===== src/rtl/register_file_pkg.sv =====
// ---------------------------------------------------------------------------
// register_file_pkg
//
// Shared types and constants for the architectural register file and its
// operand resolver.
//   ROB_WIDTH_BIT_DFLT : default ROB index width (mirrors the core-wide value)
//   REG_COUNT_DFLT     : default number of architectural registers
//   REG_IDX_W / XLEN   : register index width and data width
//   operand_src_e      : where a resolved source operand comes from
//   idx_in_range()     : bounds check for a register index
// ---------------------------------------------------------------------------
package register_file_pkg;

    localparam int ROB_WIDTH_BIT_DFLT = 5;
    localparam int REG_COUNT_DFLT     = 32;
    localparam int REG_IDX_W          = 5;
    localparam int XLEN               = 32;

    // Resolution source, listed in decreasing priority.
    typedef enum logic [2:0] {
        SRC_ZERO    = 3'd0,  // x0 (or an index beyond REG_COUNT)
        SRC_ARCH    = 3'd1,  // register not busy: architectural value
        SRC_COMMIT  = 3'd2,  // producer is committing this very cycle
        SRC_ROB     = 3'd3,  // producer finished, value held in the ROB
        SRC_PENDING = 3'd4   // producer still in flight
    } operand_src_e;

    // True when idx addresses a physically present register.
    function automatic logic idx_in_range(input logic [REG_IDX_W-1:0] idx,
                                          input int reg_count);
        return int'(idx) < reg_count;
    endfunction

endpackage : register_file_pkg


===== src/rtl/register_file_port.sv =====
// ---------------------------------------------------------------------------
// register_file_port
//
// Combinational resolver for one source operand. Given the stored state of
// the addressed register, the commit stream and the ROB response, it
// produces either a value or a pending ROB tag.
//
// Ports:
//   rs_idx        in   source register index
//   reg_val       in   stored architectural value of rs_idx
//   reg_busy      in   busy bit of rs_idx
//   reg_tag       in   rename tag of rs_idx
//   commit_en     in   a commit is being accepted this cycle
//   write_reg_id  in   committing register
//   write_val     in   committing value
//   write_rob_id  in   committing ROB entry
//   rob_ready     in   ROB says the queried entry has its result
//   rob_val       in   ROB result for the queried entry
//   rob_id        out  tag sent to the ROB (0 when the register is idle)
//   has_dep       out  operand still pending
//   dep           out  pending tag (0 when no dependency)
//   val           out  operand value (0 while has_dep is high)
// ---------------------------------------------------------------------------
module register_file_port
    import register_file_pkg::*;
#(
    parameter int ROB_WIDTH_BIT = ROB_WIDTH_BIT_DFLT
) (
    input  logic [4:0]               rs_idx,
    input  logic [31:0]              reg_val,
    input  logic                     reg_busy,
    input  logic [ROB_WIDTH_BIT-1:0] reg_tag,
    input  logic                     commit_en,
    input  logic [4:0]               write_reg_id,
    input  logic [31:0]              write_val,
    input  logic [ROB_WIDTH_BIT-1:0] write_rob_id,
    input  logic                     rob_ready,
    input  logic [31:0]              rob_val,
    output logic [ROB_WIDTH_BIT-1:0] rob_id,
    output logic                     has_dep,
    output logic [ROB_WIDTH_BIT-1:0] dep,
    output logic [31:0]              val
);

    operand_src_e src;
    logic         commit_hit;

    // A commit only bypasses when it retires exactly the producer this
    // register is waiting for; an older producer of the same register
    // does not satisfy the dependency.
    assign commit_hit = commit_en
                      && (write_reg_id == rs_idx)
                      && (write_rob_id == reg_tag);

    // The ROB query is masked so an idle register never presents a stale tag.
    assign rob_id = (reg_busy && (rs_idx != '0)) ? reg_tag : '0;

    always_comb begin
        src = SRC_PENDING;
        if (rs_idx == '0) begin
            src = SRC_ZERO;
        end else if (!reg_busy) begin
            src = SRC_ARCH;
        end else if (commit_hit) begin
            src = SRC_COMMIT;
        end else if (rob_ready) begin
            src = SRC_ROB;
        end
    end

    always_comb begin
        has_dep = 1'b0;
        dep     = '0;
        val     = '0;
        case (src)
            SRC_ZERO:    val = '0;
            SRC_ARCH:    val = reg_val;
            SRC_COMMIT:  val = write_val;
            SRC_ROB:     val = rob_val;
            SRC_PENDING: begin
                has_dep = 1'b1;
                dep     = reg_tag;
            end
            default: begin
                has_dep = 1'b0;
                dep     = '0;
                val     = '0;
            end
        endcase
    end

endmodule : register_file_port


===== src/rtl/register_file.sv =====
// ---------------------------------------------------------------------------
// register_file
//
// Architectural register file with rename tags. Dispatch marks a destination
// busy with its producing ROB entry, commit writes values and releases the
// tag, and a ROB clear drops every tag while keeping the values. Two source
// operands are resolved combinationally to a value or a pending tag.
//
// Ports:
//   clk_in, rst_in              clock, asynchronous active-high reset
//   rdy_in                      global enable; low freezes all state
//   clear_flag                  ROB misprediction flush
//   write_reg_id/val/ROB_id     commit stream (reg 0 = no commit)
//   new_reg_id/new_ROB_id       rename from dispatch (reg 0 = no rename)
//   dec_rs1/dec_rs2             source indices from the decoder
//   rob_rs1_id/rob_rs2_id       tags queried in the ROB
//   rob_rs1_ready/val, rob_rs2_ready/val   ROB responses
//   rs1_has_dep/dep/val, rs2_has_dep/dep/val  resolved operands
// ---------------------------------------------------------------------------
module register_file
    import register_file_pkg::*;
#(
    parameter int ROB_WIDTH_BIT = ROB_WIDTH_BIT_DFLT,
    parameter int REG_COUNT     = REG_COUNT_DFLT
) (
    input  logic                     clk_in,
    input  logic                     rst_in,
    input  logic                     rdy_in,
    input  logic                     clear_flag,
    input  logic [4:0]               write_reg_id,
    input  logic [31:0]              write_val,
    input  logic [ROB_WIDTH_BIT-1:0] write_ROB_id,
    input  logic [4:0]               new_reg_id,
    input  logic [ROB_WIDTH_BIT-1:0] new_ROB_id,
    input  logic [4:0]               dec_rs1,
    input  logic [4:0]               dec_rs2,
    output logic [ROB_WIDTH_BIT-1:0] rob_rs1_id,
    output logic [ROB_WIDTH_BIT-1:0] rob_rs2_id,
    input  logic                     rob_rs1_ready,
    input  logic                     rob_rs2_ready,
    input  logic [31:0]              rob_rs1_val,
    input  logic [31:0]              rob_rs2_val,
    output logic                     rs1_has_dep,
    output logic                     rs2_has_dep,
    output logic [ROB_WIDTH_BIT-1:0] rs1_dep,
    output logic [ROB_WIDTH_BIT-1:0] rs2_dep,
    output logic [31:0]              rs1_val,
    output logic [31:0]              rs2_val
);

    // -----------------------------------------------------------------------
    // Architectural state
    // -----------------------------------------------------------------------
    logic [31:0]              val_q  [REG_COUNT];
    logic [31:0]              val_d  [REG_COUNT];
    logic                     busy_q [REG_COUNT];
    logic                     busy_d [REG_COUNT];
    logic [ROB_WIDTH_BIT-1:0] tag_q  [REG_COUNT];
    logic [ROB_WIDTH_BIT-1:0] tag_d  [REG_COUNT];

    logic commit_en;
    logic rename_en;
    logic flush_en;

    assign commit_en = rdy_in && (write_reg_id != '0);
    // A rename issued alongside a flush belongs to the squashed path.
    assign rename_en = rdy_in && (new_reg_id != '0) && !clear_flag;
    assign flush_en  = rdy_in && clear_flag;

    always_comb begin
        for (int i = 0; i < REG_COUNT; i++) begin
            val_d[i]  = val_q[i];
            busy_d[i] = busy_q[i];
            tag_d[i]  = tag_q[i];

            if (i != 0) begin
                if (commit_en && (write_reg_id == REG_IDX_W'(i))) begin
                    val_d[i] = write_val;
                    // Only the youngest producer may release the register;
                    // a same-cycle rename re-arms it below anyway.
                    if ((tag_q[i] == write_ROB_id)
                        && !(rename_en && (new_reg_id == REG_IDX_W'(i)))) begin
                        busy_d[i] = 1'b0;
                    end
                end
                if (rename_en && (new_reg_id == REG_IDX_W'(i))) begin
                    busy_d[i] = 1'b1;
                    tag_d[i]  = new_ROB_id;
                end
                if (flush_en) begin
                    busy_d[i] = 1'b0;
                    tag_d[i]  = '0;
                end
            end
        end
        // x0 is a constant zero that is never busy.
        val_d[0]  = '0;
        busy_d[0] = 1'b0;
        tag_d[0]  = '0;
    end

    always_ff @(posedge clk_in or posedge rst_in) begin
        if (rst_in) begin
            for (int i = 0; i < REG_COUNT; i++) begin
                val_q[i]  <= '0;
                busy_q[i] <= 1'b0;
                tag_q[i]  <= '0;
            end
        end else begin
            for (int i = 0; i < REG_COUNT; i++) begin
                val_q[i]  <= val_d[i];
                busy_q[i] <= busy_d[i];
                tag_q[i]  <= tag_d[i];
            end
        end
    end

    // -----------------------------------------------------------------------
    // Operand resolution: two identical read ports
    // -----------------------------------------------------------------------
    logic [4:0]               rs_idx    [2];
    logic                     rs_ready  [2];
    logic [31:0]              rs_rob    [2];
    logic [ROB_WIDTH_BIT-1:0] port_rid  [2];
    logic                     port_hdep [2];
    logic [ROB_WIDTH_BIT-1:0] port_dep  [2];
    logic [31:0]              port_val  [2];

    assign rs_idx[0]   = dec_rs1;
    assign rs_idx[1]   = dec_rs2;
    assign rs_ready[0] = rob_rs1_ready;
    assign rs_ready[1] = rob_rs2_ready;
    assign rs_rob[0]   = rob_rs1_val;
    assign rs_rob[1]   = rob_rs2_val;

    generate
        for (genvar gi = 0; gi < 2; gi++) begin : g_port
            logic [31:0]              rd_val;
            logic                     rd_busy;
            logic [ROB_WIDTH_BIT-1:0] rd_tag;

            // Indices beyond REG_COUNT read as an idle zero register.
            always_comb begin
                rd_val  = '0;
                rd_busy = 1'b0;
                rd_tag  = '0;
                if (idx_in_range(rs_idx[gi], REG_COUNT)) begin
                    rd_val  = val_q[rs_idx[gi]];
                    rd_busy = busy_q[rs_idx[gi]];
                    rd_tag  = tag_q[rs_idx[gi]];
                end
            end

            register_file_port #(
                .ROB_WIDTH_BIT (ROB_WIDTH_BIT)
            ) u_port (
                .rs_idx       (rs_idx[gi]),
                .reg_val      (rd_val),
                .reg_busy     (rd_busy),
                .reg_tag      (rd_tag),
                .commit_en    (commit_en),
                .write_reg_id (write_reg_id),
                .write_val    (write_val),
                .write_rob_id (write_ROB_id),
                .rob_ready    (rs_ready[gi]),
                .rob_val      (rs_rob[gi]),
                .rob_id       (port_rid[gi]),
                .has_dep      (port_hdep[gi]),
                .dep          (port_dep[gi]),
                .val          (port_val[gi])
            );
        end
    endgenerate

    assign rob_rs1_id  = port_rid[0];
    assign rob_rs2_id  = port_rid[1];
    assign rs1_has_dep = port_hdep[0];
    assign rs2_has_dep = port_hdep[1];
    assign rs1_dep     = port_dep[0];
    assign rs2_dep     = port_dep[1];
    assign rs1_val     = port_val[0];
    assign rs2_val     = port_val[1];

endmodule : register_file


===== config.mk =====
export PLATFORM = ihp-sg13g2
export DESIGN_NAME = register_file
export DESIGN_NICKNAME = d
export VERILOG_FILES = /design/src/rtl/register_file_pkg.sv /design/src/rtl/register_file_port.sv /design/src/rtl/register_file.sv
export SDC_FILE = /design/constraint.sdc
export NUM_CORES = 2
export LEC_CHECK = 0
export BUFFER_PORTS_ARGS = -buffer_cell sg13g2_buf_4
export CAP_MARGIN = 25
export CELL_PAD_IN_SITES_DETAIL_PLACEMENT = 0
export CELL_PAD_IN_SITES_GLOBAL_PLACEMENT = 2
export CORE_UTILIZATION = 47
export CTS_BUF_LIST = sg13g2_buf_2 sg13g2_buf_4 sg13g2_buf_8
export DETAILED_ROUTE_END_ITERATION = 7
export GPL_TIMING_DRIVEN = 0
export HOLD_SLACK_MARGIN = 0.12
export MAX_ROUTING_LAYER = Metal4
export PLACE_DENSITY_LB_ADDON = 0.1
export SYNTH_ARGS = -nofsm -noshare
export SYNTH_HDL_FRONTEND = slang
export SYNTH_SLANG_ARGS = --single-unit

===== constraint.sdc =====
create_clock -name clk_in -period 31.4 [get_ports clk_in]
set_input_delay 4.71 -clock clk_in [delete_from_list [all_inputs] [get_ports clk_in]]
set_output_delay 4.71 -clock clk_in [all_outputs]
set_load 0.05 [all_outputs]

==> impl_metrics.env <==
export IMPL_outcome="finished with violations"
export IMPL_violations="max-fanout violations"
export IMPL_drt_iter0_drc=6962
export IMPL_place_hpwl_um=397000
export IMPL_via_count=59562
export IMPL_drc_errors=0
export IMPL_crit_path_end="rs1_val[15]"
export IMPL_top_layer="Metal4"
export IMPL_final_util_pct=52.2
export IMPL_avgSynthCellArea_sq_um=21.3
export IMPL_gr_usage_all_layers_pct=28.3
export IMPL_worst_slew_pin_slew_ns=0.967
export IMPL_cp_slowest_cell="buf_1"
export IMPL_min_path_type="reg -> reg"
export IMPL_critPathTopFamily="buffers and inverters"
export IMPL_grt_start_max_net_pins=17
export IMPL_syn_nets=5964
export IMPL_numPortBuffers=157
export IMPL_hold_start="val_q[692]$_DFFE_PP0P_"
export IMPL_ff2ff_path_depth=6
export IMPL_wl_metal4_um=55600
export IMPL_cp_start_kind="input pin"
export IMPL_reg2reg_from="tag_q[5]$_DFFE_PP0P_"
export IMPL_layout_setup_ws_ns=15.83
export IMPL_arrival_ns=10.86
export IMPL_finalPower_mw=4.11
export IMPL_synth_largest_area_cell="dfrbpq_1"
export IMPL_synth_area_top_cells="dfrbpq_1 46%, mux4_1 18%, mux2_1 11%"
export IMPL_clkSinkCount=1178
export IMPL_crit_top_cell="buf_1"
export IMPL_grt_setup_unrepaired="no"
export IMPL_ys_warn_count=1
export IMPL_wl_metal2_um=211000
export IMPL_avgViaCountPerCell=8.59
export IMPL_cts_resized=0
export IMPL_startpoint="dec_rs1[0]"
export IMPL_r2r_setup_slack_ns=30.40
export IMPL_crit_type="in -> out"
export IMPL_drtPass1Iterations=6
export IMPL_crit_chain="buf_16 -> buf_1 -> buf_16 -> buf_1 -> buf_16 -> buf_1 -> buf_16 -> buf_4 -> buf_1 -> buf_4 -> buf_1 -> buf_8 -> buf_1 -> buf_4 -> buf_1 -> buf_2 -> buf_1 -> a221oi_1 -> a221oi_1 -> nand3_1 -> o21ai_1 -> a21o_1 -> buf_4"
export IMPL_hold_violations=0
export IMPL_grt_pass1_vias=56772
export IMPL_synth_flop_cell="dfrbpq_1"
export IMPL_row_count=135
export IMPL_clkLatencyLatePin_ns=0.53
export IMPL_leakage_nw=8680
export IMPL_tap_cells=0
export IMPL_netlist_area_sq_um=124000
export IMPL_netlist_cell_type_count=38
export IMPL_final_setup_tns_ns=0
export IMPL_die_y_um=549
export IMPL_wl_metal3_um=228000
export IMPL_setup_viol=0
export IMPL_root_buffer="buf_8"
export IMPL_powerDensity_nw_per_um2=30.1
export IMPL_grt_first_pass_wirelength_um=642000
export IMPL_cpPeakStageDelay_ns=0.63
export IMPL_finClkSkew_ns=0.0195
export IMPL_place_area_sq_um=132000
export IMPL_crit_buf_inv=18
export IMPL_fin_area_sq_um=137000
export IMPL_final_nets=7046
export IMPL_htree_levels=5
export IMPL_drive_above_1_share_pct=8.41
export IMPL_clkTransAtPathRegs_ns=0.03
export IMPL_start_util_pct=47.4
export IMPL_fin_crit_ns=15.57
export IMPL_relSlewSlack_pct=61.4
export IMPL_drv_fanout=2
export IMPL_cp_max_fo=8
export IMPL_cap_violations=0
export IMPL_period_share_pct=49.6
export IMPL_cp_depth=23
export IMPL_gr_total_overflow=0
export IMPL_cp_required_ns=26.69
export IMPL_die_area_sq_um=302000
export IMPL_grt_antenna_before_repair=7
export IMPL_ys_seq_elements=1178
export IMPL_postCtsHoldBufs=0
export IMPL_postCtsSetupBuffers=0
export IMPL_slew_viol_final=0
export IMPL_post_drt_wl_per_cell_um=71.4
export IMPL_synthesis_instances=5832
export IMPL_r2r_end="busy_q[1]$_DFFE_PP0P_"
export IMPL_cts_buffers=197
export IMPL_critical_path_endpoint_type="output port"
export IMPL_gp_congestion=0.729
export IMPL_max_freq_mhz=64.2
export IMPL_die_x_um=549
export IMPL_ant_nets=0
export IMPL_irDropWorstVdd_uv=980
export IMPL_seq_area_frac_synth_pct=46.5
export IMPL_dp_slack_ns=16.32
export IMPL_cts_path_max_buffers=4
export IMPL_synth_top_area_share_pct=46.5
export IMPL_core_sq_um=262000
export IMPL_totalWireLength_um=495000
export IMPL_cts_tree="done"
export IMPL_syn_to_final_growth_pct=10.1
export IMPL_ioPinCount=218
-- synth_stat cells, types with 6 or more instances --
library cell  count
dfrbpq_1       1178
nand2_1         815
mux2_1          772
buf_1           634
mux4_1          583
o21ai_1         567
a21oi_1         178
nand2b_1        110
a221oi_1         90
inv_1            90
xor2_1           90
buf_2            84
xnor2_1          83
nor2_1           78
nand3_1          71
a21o_1           65
buf_4            57
nor3_1           53
a22oi_1          45
buf_8            33
and2_1           30
nand4_1          28
nor4_1           20
buf_16           18
nor2b_1          15
mux2_2            8
inv_2             7
or2_1             6
or3_1             6
-- layer usage --
| metal | vias to the layer above | GRT usage [%] |
|---|---|---|
| Metal1 | 24769 | - |
| Metal2 | 30590 | 45.9 |
| Metal3 | 4203 | 33.9 |
| Metal4 | 0 | 3.79 |
| Metal5 | - | - |
-- registers in the layout, indices dropped and copies added, names as in the netlist --
name	count
val_q	992
tag_q	155
busy_q	31
-- stage by stage --
stage | instances | hold WS [ns]
after floorplan | 5832 | 0.270
after global placement | 5989 | 0.280
after detailed placement | 6715 | 0.287
after CTS | 6929 | 0.296
after global routing | 6929 | 0.311
final | 6930 | 0.294
-- worst min path at each step --
stage / to / cells past startpoint
CTS: val_q[692]$_DFFE_PP0P_ / 2
detailed placement: val_q[692]$_DFFE_PP0P_ / 2
finish: val_q[692]$_DFFE_PP0P_ / 2
floorplan: val_q[353]$_DFFE_PP0P_ / 2
global placement: val_q[884]$_DFFE_PP0P_ / 2
global route: val_q[732]$_DFFE_PP0P_ / 2
-- worst reg2reg max path, stage by stage (launching register included) --
cell	delay (ns)
dfrbpq_1	0.17
buf_1	0.11
xor2_1	0.12
nor3_1	0.17
nand4_1	0.16
nand3_1	0.08
nand2_1	0.06
-- kinds of logic (layout without fill, tap and decap cells) --
| group | count (synthesis) | after routing | share of synthesized area [%] |
|---|---|---|---|
| other cells | 0 | 1 | 0 |
| mux | 1363 | 1363 | 29.3 |
| buf+inv | 924 | 2021 | 6.71 |
| simple gates | 1249 | 1249 | 7.97 |
| compound gates | 945 | 945 | 7.55 |
| xor+xnor | 173 | 173 | 2.02 |
| flops | 1178 | 1178 | 46.5 |
-- final cells by class --
cell class                      instances  area [sq um]
Multi-Input combinational cell       3730         58200
Clock inverter                          5          29.0
Antenna cell                            1          5.44
Sequential cell                      1178         57700
Clock buffer                          209          4930
Inverter                               98           552
Fill cell                           14130        125000
Timing Repair Buffer                  883          7550
Buffer                                826          7790
-- power by group --
group	switching [mW]	total, mW	internal, mW
registers	0.130	2.48	2.35
logic	0.361	0.704	0.342
clock network	0.433	0.932	0.492
-- placed cells by master, fill, tap and decap left out, drive strengths merged --
master     Yosys  final
nand4         28     28
nor4          21     21
xnor2         83     83
or4            3      3
a221oi        90     90
and3           3      3
xor2          90     90
and4           2      2
nor2          78     78
a21o          65     65
dfrbpq      1178   1178
buf          826   1918
mux4         583    583
nor2b         18     18
nand3b         3      3
nand2        815    815
a22oi         45     45
or2            6      6
inv           98    103
and2          30     30
nor3          55     55
or3            6      6
o21ai        567    567
nand2b       110    110
antennanp      0      1
mux2         780    780
nand3         71     71
a21oi        178    178
Note: power is estimated with default switching activity, not from simulation.
